--- src/rtl/cmp_chain_accum.sv ---
// ============================================================================
// Module      : cmp_chain_accum
// Description : Folds MS-byte-first eq/gt/lt comparator flags into one
//               multi-byte unsigned compare result, valid/ready on both sides.
//               Optional flag one-hot check enabled by CMP_CHAIN_ERR_CHECK_EN.
// Revision    : 1.0 - initial release
// ============================================================================
`default_nettype none

module cmp_chain_accum #(
  parameter int MAX_BYTES = 8,
  parameter int CNT_W     = 4
) (
  input  logic             clk,
  input  logic             rst,
  input  logic             in_valid,
  output logic             in_ready,
  input  logic             in_first,
  input  logic             in_last,
  input  logic             eq_in,
  input  logic             gt_in,
  input  logic             lt_in,
  output logic             out_valid,
  input  logic             out_ready,
  output logic             out_eq,
  output logic             out_gt,
  output logic             out_lt,
  output logic [CNT_W-1:0] out_bytes,
  output logic             out_trunc,
  output logic             err
);

  localparam logic [1:0] c_st_idle  = 2'd0;
  localparam logic [1:0] c_st_accum = 2'd1;
  localparam logic [1:0] c_st_done  = 2'd2;

  localparam logic [CNT_W-1:0] c_max_beats = CNT_W'(MAX_BYTES);
  localparam logic [CNT_W-1:0] c_one       = CNT_W'(1);

  logic [1:0]       r_state;
  logic [2:0]       r_acc;
  logic             r_decided;
  logic [CNT_W-1:0] r_count;
  logic [2:0]       r_out_flags;
  logic [CNT_W-1:0] r_out_bytes;
  logic             r_out_trunc;

  logic [2:0]       w_flags;
  logic             w_accept;
  logic             w_start;
  logic             w_take;
  logic [2:0]       w_acc_next;
  logic             w_dec_next;
  logic [CNT_W-1:0] w_cnt_next;
  logic             w_done;

  assign w_flags  = {eq_in, gt_in, lt_in};
  assign in_ready = (r_state != c_st_done);
  assign w_accept = in_valid && in_ready;
  // Any beat arriving in IDLE opens a new operand regardless of in_first.
  assign w_start  = (r_state == c_st_idle) || in_first;

  // Once a non-equal byte has been seen, lower bytes can no longer change it.
  assign w_take     = w_start || !r_decided;
  assign w_acc_next = w_take ? w_flags : r_acc;
  assign w_dec_next = w_take ? !eq_in : 1'b1;
  assign w_cnt_next = w_start ? c_one :
                      (r_count >= c_max_beats) ? c_max_beats : r_count + c_one;
  assign w_done     = in_last || (w_cnt_next == c_max_beats);

  always_ff @(posedge clk) begin
    if (rst) begin
      r_state     <= c_st_idle;
      r_acc       <= 3'b000;
      r_decided   <= 1'b0;
      r_count     <= '0;
      r_out_flags <= 3'b000;
      r_out_bytes <= '0;
      r_out_trunc <= 1'b0;
    end else begin
      case (r_state)
        c_st_idle, c_st_accum: begin
          if (w_accept) begin
            r_acc     <= w_acc_next;
            r_decided <= w_dec_next;
            r_count   <= w_cnt_next;
            if (w_done) begin
              r_state     <= c_st_done;
              r_out_flags <= w_acc_next;
              r_out_bytes <= w_cnt_next;
              r_out_trunc <= !in_last;
            end else begin
              r_state <= c_st_accum;
            end
          end
        end
        c_st_done: begin
          if (out_ready) begin
            r_state <= c_st_idle;
          end
        end
        default: r_state <= c_st_idle;
      endcase
    end
  end

  assign out_valid = (r_state == c_st_done);
  assign out_eq    = r_out_flags[2];
  assign out_gt    = r_out_flags[1];
  assign out_lt    = r_out_flags[0];
  assign out_bytes = r_out_bytes;
  assign out_trunc = r_out_trunc;

`ifdef CMP_CHAIN_ERR_CHECK_EN
  logic r_err;
  logic w_bad;

  assign w_bad = !(w_flags inside {3'b100, 3'b010, 3'b001});

  // Sticky across the operand; restarted by each new operand's first beat.
  always_ff @(posedge clk) begin
    if (rst) begin
      r_err <= 1'b0;
    end else if (w_accept) begin
      r_err <= w_start ? w_bad : (r_err | w_bad);
    end
  end

  assign err = r_err && out_valid;
`else
  assign err = 1'b0;
`endif

endmodule

`default_nettype wire

--- config.mk ---
export PLATFORM = asap7
export DESIGN_NAME = cmp_chain_accum
export DESIGN_NICKNAME = d
export VERILOG_FILES = /design/src/rtl/cmp_chain_accum.sv
export SDC_FILE = /design/constraint.sdc
export NUM_CORES = 1
export LEC_CHECK = 0
export BUFFER_PORTS_ARGS = -buffer_cell BUFx4_ASAP7_75t_R
export CAP_MARGIN = 25
export CORE_MARGIN = 1.5
export CORE_UTILIZATION = 40
export CORNER = BC
export CTS_CLUSTER_DIAMETER = 50
export DETAILED_ROUTE_END_ITERATION = 8
export GPL_ROUTABILITY_DRIVEN = 0
export SLEW_MARGIN = 20
export SYNTH_ARGS = -nofsm -noshare
export SYNTH_HDL_FRONTEND = slang
export SYNTH_SLANG_ARGS = --single-unit
--- constraint.sdc ---
# times in ps, capacitances in fF
create_clock -name clk -period 220 [get_ports clk]
set_input_delay 11 -clock clk [delete_from_list [all_inputs] [get_ports clk]]
set_output_delay 11 -clock clk [all_outputs]
set_load 3 [all_outputs]
Word-level counts from Yosys, hierarchy flattened
Index checks and enable logic that the tools add are counted.

Register bits: 18. Bits of input ports: 9. Output and inout bits: 11.

$add $sub $neg: 1. Order comparisons: 1. Equality and inequality tests: 6. Mux-type cells: 8. Reductions and logical operators: 12.

Operators by type and width (count): $mux 4 (2); $mux 2 (3); $add 4x1->4 const B (1); $eq 4x4->1 const B (1); $ge 4x4->1 const B (1); $ne 2x2->1 const B (2); $pmux 2 s2 (1); $reduce_and 2->1 (2); $logic_not 1->1 (3); $logic_or 1x1->1 (3); $mux 3 (1); $reduce_and 3->1 (1); $eq 2x1->1 const B (1); $eq 2x2->1 const B (1); $logic_not 2->1 (1); $ne 2x1->1 const B (1); $reduce_or 2->1 (1); $logic_and 1x1->1 (1); $mux 1 (1).

Depth between registers and ports, before layout
Gate-level depths: netlist (run 1).

Depth in word-level cells: 8. Depth in mapped cells: 6. Depth with buffers taken out: 4.

Worst setup path after synthesis (run 1)
No wires, ideal clock.

Path type: reg2reg. Start point: reg r_state[0]. End point: reg r_out_bytes[2] (netlist: out_bytes[2]). Library setup time: 13.1 ps. Arrival: 140.1 ps. Path slack: 66.8 ps. Stages on the path, launching flop included: 5. Buffers on the path: 0. Clock period less this slack: 153.2 ps. Cell sequence: DFFHQNx1 > AO21x2 > OR3x2 > OA211x2 > AOI211x1.

Word-level cells in the longest chain between the ends: 6. Elaborated cells between the ends (all ways): 10. Classes of those cells: eq/ne (3); mux (1); reduce/logical (6).

Ends and longest elaborated chain: from (decl) (line 40) `logic [1:0] r_state;`; from (signal assigned) (line 73) `r_state <= c_st_idle;`; from (signal assigned) (line 88) `r_state <= c_st_done;`; from (signal assigned) (line 93) `r_state <= c_st_accum;`; $logic_not 2->1 (line 61, 81); $logic_or 1x1->1 (line 61) `assign w_start = (r_state == c_st_idle) || in_first;`; $mux 4 (line 67) `assign w_cnt_next = w_start ? c_one :`; $eq 4x4->1 (line 69) `assign w_done = in_last || (w_cnt_next == c_max_beats);`; $logic_or 1x1->1 (line 69); $reduce_and 3->1 (no line); to (signal assigned) (line 90) `r_out_bytes <= w_cnt_next;`; to (decl) (line 45) `logic [CNT_W-1:0] r_out_bytes;`.

Parallel ways exist; a longest one is shown, timed or not. A chain may end at the register's enable or synchronous reset.

Worst setup path after layout (run 1)
Start point: reg r_state[1]. End point: reg r_out_bytes[2] (netlist: out_bytes[2]).

Same word-level chain as after synthesis.

==> results of run 1 <==
routing by layer:
| metal | routed length (um) | track usage | up-vias |
|---|---|---|---|
| M7 | 0 | 0 | - |
| M6 | 0 | 0 | 0 |
| M5 | 11 | 0.01695 | 0 |
| M4 | 12 | 0.01543 | 12 |
| M3 | 89 | 0.06019 | 36 |
| M2 | 106 | 0.08976 | 440 |
| M1 | - | - | 355 |
power by group:
group | leakage (nW) | internal (mW) | switching (mW)
clock network | 0.217 | 0.0294 | 0.0392
logic | 5.41 | 0.0252 | 0.0260
registers | 2.92 | 0.132 | 0.00833
cells in the mapped netlist (all sizes together), types with 3 or more instances:
library cell,n
AOI221,6
BUF,6
AOI21,3
OR3,3
DFFHQN,18
NOR2,3
AOI211,6
OA211,6
AO21,3
INV,15
NAND2,10
final timing paths:
kind | end | slack [ps] | cells past startpoint
worst max-delay path | out_bytes[2] | 46 | 4
worst min-delay path | r_decided | 1 | 3
worst max register to register | out_bytes[2] | 46 | 4
worst min register to register | out_trunc | 40 | 1
stage by stage:
step	area (um2)	hold slack (ps)	setup slack [ps]
after floorplan	13.19	12.15	66.75
after global placement	15.62	30.61	53.24
after detailed placement	15.62	30.69	51.93
after CTS	16.24	0.7862	46.45
after global routing	16.24	0.7101	40.78
final	16.24	1.127	45.72
layout by cell type, fill, tap and decap left out, drive strengths merged:
cell	count
NAND2	10
XNOR2	1
OA211	6
AND4	2
NOR2	3
AOI211	6
OA21	2
AO211	1
AOI21	3
OAI21	2
DFFHQN	18
OR3	3
AO21	3
AOI221	6
OR2	1
AND2	2
INV	15
TIELO	1
OA31	1
BUF	26
what timing repair did:
action,in CTS,in global routing
setup buffers,0,0
hold endpoints to repair,10,0
hold buffers,4,0
worst register-to-register path: stages, from the launching register on:
cell and delay, ps:
DFFHQNx1 59, AO21x2 32, OR3x2 31, OA211x2 29, AOI211x1 11
cells by family (layout without fill, tap and decap cells):
kind of cell              after synthesis  after routing  synth area share
xor gates and xnor gates                1              1           0.01215
DFF                                    18             18            0.3978
and+or+nand+nor                        21             21            0.1525
other                                   1              1          0.003315
AOI/OAI and AO/OA                      30             30            0.3403
buffers and inverters                  21             41           0.09392
area by class of cell:
type / instances / area, um2
Tie cell: 1 / 0.04374
Fill cell: 170 / 14.67
Inverter: 15 / 0.6561
Clock buffer: 4 / 0.3353
Sequential cell: 18 / 5.249
Tap cell: 40 / 1.166
Timing Repair Buffer: 22 / 2.129
Multi-Input combinational cell: 52 / 6.663
registers in the layout, indices dropped and copies added (netlist names):
register	cells
r_acc	3
r_count	4
r_state	2
r_out_flags	3
out_trunc	1
r_decided	1
out_bytes	4
==> metrics.txt, run 1 <==
core footprint=just over 30 um2; die height=8.743 um; Starting Density=0.4269; fmax=between 5000 and 6000 MHz; clock root cell=BUFx2; CTS clk-pin slew, worst paths=24 ps; Worst Setup SP=r_state[1]; post-layout minimum cycle time=174.3 ps; CTS tree=built; Slew @ Worst Pin=64.56 ps; first-pass GRT wire length=362 um; Avg Cell Area, Syn=~0.14 um2; status=finished, final reports clean; post-layout util=0.5255; Rows=20; Final Hold Viols=0; Setup crit end kind=register; Final Power=approximately 260 uW; # port buffers=18; Iteration-0 DRC Markers=24; DR vias/cell=about 5.5; net count after synthesis=between 100 and 150; largest net degree at the start of global routing=18; Routed Antenna Nets=0; post-CTS sizing=0; clock sinks=18; fin. max-slew vios=0; min-delay src=eq_in; sequential fraction of the synthesis area=0.3978; dpl cells=between 100 and 150; cells taking the most area after synthesis=DFFHQNx1 40%, AOI221x1 9.3%, AOI211x1 8.0%; crit-path cells=AO21x2 -> OR3x2 -> OA211x2 -> AOI211x1; Worst EP required=around 240 ps; GR Overflow Total=0; hold crit path type=in2reg; Worst Path Max Fanout=7; synth unique cells=25; VDD IR max=7897 uV; Post-synth ARST share=0; Layout area overhead=23.09%; crit path kind=reg2reg; worst-skew pair later-pin latency=34 ps; Final Cycle Share=0.7922; total CTS buffers=3; Die X-Extent=just under 9 um; Crit path buffers/inverters=0; FF-to-FF Start=r_state[1]; cell family with most CP delay=compound AO/OA/AOI/OAI gates; mapped cell area=13.20 um2; CTS max path bufs=2; die area=76.44 um2; Slew headroom=0.7982; wire length per cell=between 1 and 1.5 um; flops & latches, synth=18; Final HPWL DP=between 150 and 200 um; Detailed Routing Iterations Pass 1=2; CTS H-Tree Depth=1; Ys Warns=1; Routed WL=approximately 220 um; # IOs=20; DR vias=843; Leakage=8.548 nW; Primary FF master, synth=DFFHQNx1; critical path's slowest cell=DFFHQNx1; number of global-route vias before repair=845; share of layout cells above drive strength 1=0.4018; Yosys top cell area share=0.3978; Final setup viols=0; post-route non-filler standard cell count=152; RSZ-0062 raised after global routing=false; Setup TNS=0 ps; n_diodes=0; area leader, netlist=DFFHQNx1; Nets=122; clk_skew=roughly 2.8 ps; slowest stage delay, CP=roughly 59 ps; Power Density=16020 mW/mm2; CP Data Arrival Time=~200 ps; # DRC=0; Setup crit start kind=register; Max Cap Viol=0; gr usage total=0.03682; synthesized instance count=92
Note: power is estimated with default switching activity, not from simulation.
==> run 2, diff against run 1 <==
==> constraint.sdc (replaced) <==
# times in ps, capacitances in fF
create_clock -name clk -period 163 [get_ports clk]
set_input_delay 8.15 -clock clk [delete_from_list [all_inputs] [get_ports clk]]
set_output_delay 8.15 -clock clk [all_outputs]
set_load 3 [all_outputs]
==> run 2 against run 1 <==
  * Cell area grew 5.6%
  * Worst hold slack gained 5.1 ps
  * Via count grew 3.8%
  * Sequential cell count is the same
  * Critical path depth is the same
  * Critical endpoint unchanged
  * Largest cell class unchanged
  * Critical path type unchanged
  * Wire length grew 4.5%
  * Die area is the same
  * Worst setup slack lost 40 ps
  * Maximum frequency grew 11%
==> metrics.txt, run 2 (same netlist as run 1, synthesis figures left out) <==
largest net degree at the start of global routing=18; Nets=around 130; most frequent cells in the layout=18 x BUFx4, 18 x DFFHQNx1, 15 x INVx1; Worst EP required=184 ps; clock root cell=BUFx2; crit-path cells=AO21x2 -> OR3x2 -> OA211x2 -> AOI211x1; NetSw=approximately 100 uW; Final HPWL DP=183.6 um; Slew headroom=0.8639; switch share=0.2832; Setup TNS=0 ps; first-pass GRT wire length=~380 um; Final Power=roughly 360 uW; Seq pwr share=0.516; Iteration-0 DRC Markers=25; routed wl M3=about 110 um; CTS clk-pin slew, worst paths=roughly 23 ps; worst reg2reg path endpoint=out_bytes[2]; Setup crit end kind=register; Layout area overhead=29.94%; Pint=between 200 and 300 uW; post-layout minimum cycle time=approximately 160 ps; worst-skew pair later-pin latency=roughly 34 ps; gr usage total=0.03911; Routed WL=around 230 um; DR vias=around 900; n_diodes=0; GR Overflow Total=0; number of global-route vias before repair=between 800 and 900; Worst Path Max Fanout=4; r2r setup slk=6 ps; FF-to-FF Start=r_state[0]; # DRC=0; Hold Path Cell Cnt=3; total CTS buffers=3; Worst R2R Path Depth=4; Worst Slack Setup Final=~5.5 ps; # port buffers=18; CTS H-Tree Depth=1; fmax=between 6000 and 7000 MHz; Slew @ Worst Pin=between 40 and 50 ps; CTS max path bufs=2; worst-case hold path end point=out_bytes[3]; hold crit path type=in2reg; dpl cells=152; wire length on M2=95 um; min-delay src=rst; Max Cap Viol=0; core footprint=approximately 30 um2; # IOs=20; CP Data Arrival Time=about 180 ps; Post-CTS Setup Inserts=0; clk_skew=2.560 ps; critical path's slowest cell=DFFHQNx1; clock sinks=18; fin. max-slew vios=0; die area=approximately 76 um2; status=finished, final reports clean; Post-Place Setup Slack=about 12 ps; wire length per cell=1.420 um; Starting Density=0.4269; Clk pwr share=0.260; Leakage=roughly 9.6 nW; RSZ-0062 raised after global routing=false; Final setup viols=0; CTS tree=built; Power Density=around 21000 mW/mm2; WL M4=15 um; Final Hold Viols=0; post-route non-filler standard cell count=~160; Setup crit start kind=register; Detailed Routing Iterations Pass 1=2; Logic pwr share=0.224; Die X-Extent=~9 um; DR vias/cell=between 5 and 6; Final Cycle Share=0.9660; crit path kind=reg2reg; share of layout cells above drive strength 1=0.4508; Rows=20; Routed Antenna Nets=0; slowest stage delay, CP=~50 ps; die height=approximately 8.7 um; VDD IR max=~9700 uV
run 2: timing repair:
action,in CTS,in global routing
endpoints found under the hold margin,18,0
hold buffers,6,0
resized for setup,0,0
run 2: critical path, delay by kind of cell (launching register included):
family           cells  cell delay [ps]
AO/OA/AOI/OAI        3               66
flip-flops           1               49
AND/OR/NAND/NOR      1               30
run 2: power by group through the flow:
stage | registers (mW) | logic [mW] | clock network (mW)
finish | 0.186 | 0.0807 | 0.0936
global route | 0.186 | 0.0847 | 0.0997
CTS | 0.186 | 0.0814 | 0.0952
detailed placement | 0.192 | 0.0785 | 0
global placement | 0.192 | 0.0784 | 0
floorplan | 0.192 | 0.0542 | 0
run 2: cell type report:
type                            instances  area (um2)
Timing Repair Buffer                   32       3.033
Tie cell                                1     0.04374
Tap cell                               40       1.166
Multi-Input combinational cell         52       6.663
Fill cell                             180       13.76
Sequential cell                        18       5.249
Inverter                               15      0.6561
Clock buffer                            4      0.3353
run 2: worst max-delay path by stage:
stage | startpoint | to | cells after the start
3_5_place_dp | r_state[0] | out_bytes[2] | 4
6_report | r_state[0] | out_bytes[2] | 4
2_1_floorplan | r_state[0] | out_bytes[2] | 4
3_3_place_gp | r_state[0] | out_bytes[2] | 4
5_1_grt | r_state[0] | out_bytes[2] | 4
4_1_cts | r_state[0] | out_bytes[2] | 4
run 2: metrics by stage:
stage               cell area (um2)    util  hold WS, ps
floorplan                     13.19       -        9.303
global placement              16.37  0.5297        27.95
detailed placement            16.37  0.5297        28.21
CTS                           17.15  0.5547        5.682
global route                  17.15  0.5547        5.921
finish                        17.15  0.5547        6.242
run 2: layer usage:
layer  GRT usage  up-vias  part of all wire
M7             0        -                 0
M6             0        0                 0
M5       0.02132        0             0.052
M4       0.01596       13             0.065
M3       0.07198       40              0.47
M2       0.08353      447              0.41
M1             -      375                 -
==> run 3, diff against run 2 <==
--- a/config.mk
+++ b/config.mk
@@ -5,6 +5,7 @@
 export SDC_FILE = /design/constraint.sdc
 export NUM_CORES = 1
 export LEC_CHECK = 0
+export ABC_AREA = 1
 export BUFFER_PORTS_ARGS = -buffer_cell BUFx4_ASAP7_75t_R
 export CAP_MARGIN = 25
 export CORE_MARGIN = 1.5
==> run 3 against run 2 <==
  * Non-clock buffer count increased by 1
  * Largest cell class unchanged
  * Sequential cell count unchanged
  * Via count increased by 10%
  * Worst hold slack got worse by 0.75 ps
  * Maximum frequency increased by 2.5%
  * Synthesized cell count increased by 26%
  * Global-route usage increased by 0.16 points
  * First-iteration DRC count decreased by 40%
  * Register-to-register slack improved by 4 ps
  * Clock power increased by 2%
  * Critical path depth increased by 2
  * Clock-buffer cell count unchanged
==> metrics.txt, run 3 <==
Setup crit start kind=register; Final Power=around 370 uW; Routed Antenna Nets=0; net count after synthesis=between 100 and 150; GR Overflow Total=0; Worst Setup SP=r_count[3]; synthesized instance count=around 120; Final setup viols=0; FF/Latch Area=between 5 and 6 um2; dpl cells=approximately 180; CTS max path bufs=2; most common cell after layout, fill and taps aside=INVx1; flops & latches, synth=18; Final Hold Viols=0; DR vias=between 900 and 1k; fmax=between 6000 and 7000 MHz; post-layout minimum cycle time=153.6 ps; CP Data Arrival Time=~180 ps; hold crit path type=in2reg; Nets=around 160; fin. max-slew vios=0; WL M4=20 um; crit path kind=reg2reg; status=finished, final reports clean; mapped cell area=13.94 um2; Detailed Routing Iterations Pass 1=2; Final HPWL DP=between 200 and 250 um; number of global-route vias before repair=between 900 and 1k; Filler Cell Count=204; Ys Warns=1; most frequent cells in the layout=22 x INVx1, 18 x BUFx4, 18 x DFFHQNx1; # DRC=0; CTS H-Tree Depth=1; routed wl M3=~110 um; worst-skew pair later-pin latency=around 34 ps; Rows=21; largest net degree at the start of global routing=11; area leader, netlist=DFFHQNx1; multi-input logic area=~7 um2; Routed WL=roughly 240 um; first-pass GRT wire length=412 um; Yosys top cell area share=0.3766; wire length per cell=between 1 and 1.5 um; Slew headroom=0.8045; Layout area overhead=31.07%; # port buffers=18; Max Cap Viol=0; DR vias/cell=between 5 and 6; Die X-Extent=roughly 8.9 um; clock root cell=BUFx2; total CTS buffers=3; post-route non-filler standard cell count=191; die height=approximately 8.9 um; CTS tree=built; cells taking the most area after synthesis=DFFHQNx1 38%, OA21x2 9.5%, OAI21x1 9.2%; sequential fraction of the synthesis area=0.3766; count leader, synth=INVx1; die area=a little under 80 um2; Post-synth ARST share=0; Leakage=approximately 11 nW; gr usage total=0.04073; Slew @ Worst Pin=approximately 63 ps; Starting Density=0.4176; CTS clk-pin slew, worst paths=24 ps; core footprint=33.37 um2; Setup crit end kind=register; FF-to-FF Start=r_count[3]; n_diodes=0; min-delay src=eq_in; share of layout cells above drive strength 1=0.3960; # IOs=20; Worst Path Max Fanout=4; Worst EP required=about 190 ps; Primary FF master, synth=DFFHQNx1; Setup TNS=0 ps; Post-CTS Setup Inserts=0; wire length on M2=100 um; Power Density=roughly 20000 mW/mm2; VDD IR max=approximately 12000 uV; Avg Cell Area, Syn=0.1202 um2; clock sinks=18; Iteration-0 DRC Markers=15; synth unique cells=22; Post-synth top cells=22 x INVx1, 18 x DFFHQNx1, 13 x OA21x2; clk_skew=2.276 ps; Final Cycle Share=0.9422; RSZ-0062 raised after global routing=false
==> run 3: stage by stage <==
step | setup WS, ps | instance area (um2) | hold slack, ps | util
after detailed placement | 7.107 | 17.64 | 24.69 | 0.5286
after CTS | 9.322 | 18.27 | 5.480 | 0.5474
after global placement | 7.001 | 17.64 | 24.51 | 0.5286
after global routing | 2.266 | 18.27 | 5.513 | 0.5474
after floorplan | 1.726 | 13.94 | 16.82 | -
final | 9.420 | 18.27 | 5.492 | 0.5474
==> run 3: cell type report <==
cell class / instances / share of cell area
multi-input combinational: 69 / 0.3927
sequential: 18 / 0.2873
timing repair buffer: 33 / 0.1724
tap: 42 / 0.06704
inverter: 24 / 0.05986
clock buffer: 4 / 0.01836
tie: 1 / 0.002394
==> run 3: worst paths after layout <==
path | endpoint | slack, ps | depth (start not counted)
setup / recovery | r_out_flags[1] | 9 | 6
hold reg to reg | out_trunc | 47 | 2
setup reg to reg | r_out_flags[1] | 9 | 6
hold / removal | r_acc[2] | 5 | 4
==> run 3: kinds of logic after synthesis <==
logic type / synth area share
AOI/OAI and AO/OA: 0.2751
and+or+nand+nor: 0.2395
buffers and inverters: 0.1056
DFF: 0.3766
other: 0.003138
==> run 3: report_power, final <==
| group | internal [mW] | switching (mW) | total [mW] |
|---|---|---|---|
| Sequential | 0.177 | 0.00441 | 0.181 |
| Clock | 0.0398 | 0.0555 | 0.0953 |
| Combinational | 0.0431 | 0.0495 | 0.0926 |
| Total | 0.260 | 0.109 | 0.369 |
==> run 3: metal layers <==
metal  GRT usage  vias up  part of all wire
M1             -      423                 -
M2       0.09095      489              0.41
M3       0.07160       39              0.44
M4       0.01887       15             0.082
M5       0.01940        0             0.062
M6             0        0                 0
M7             0        -                 0
==> run 3: critical path: stages (launching register included) <==
cell and delay, ps:
DFFHQNx1 49, OAI21x1 22, NAND2x2 13, NOR2x1 12, OAI21x1 21, NOR2x1 18
NOR2x2 9
==> run 3: timing repair <==
action,in CTS,in global routing
endpoints found under the hold margin,7,0
hold buffers,4,0
resized for setup,0,0
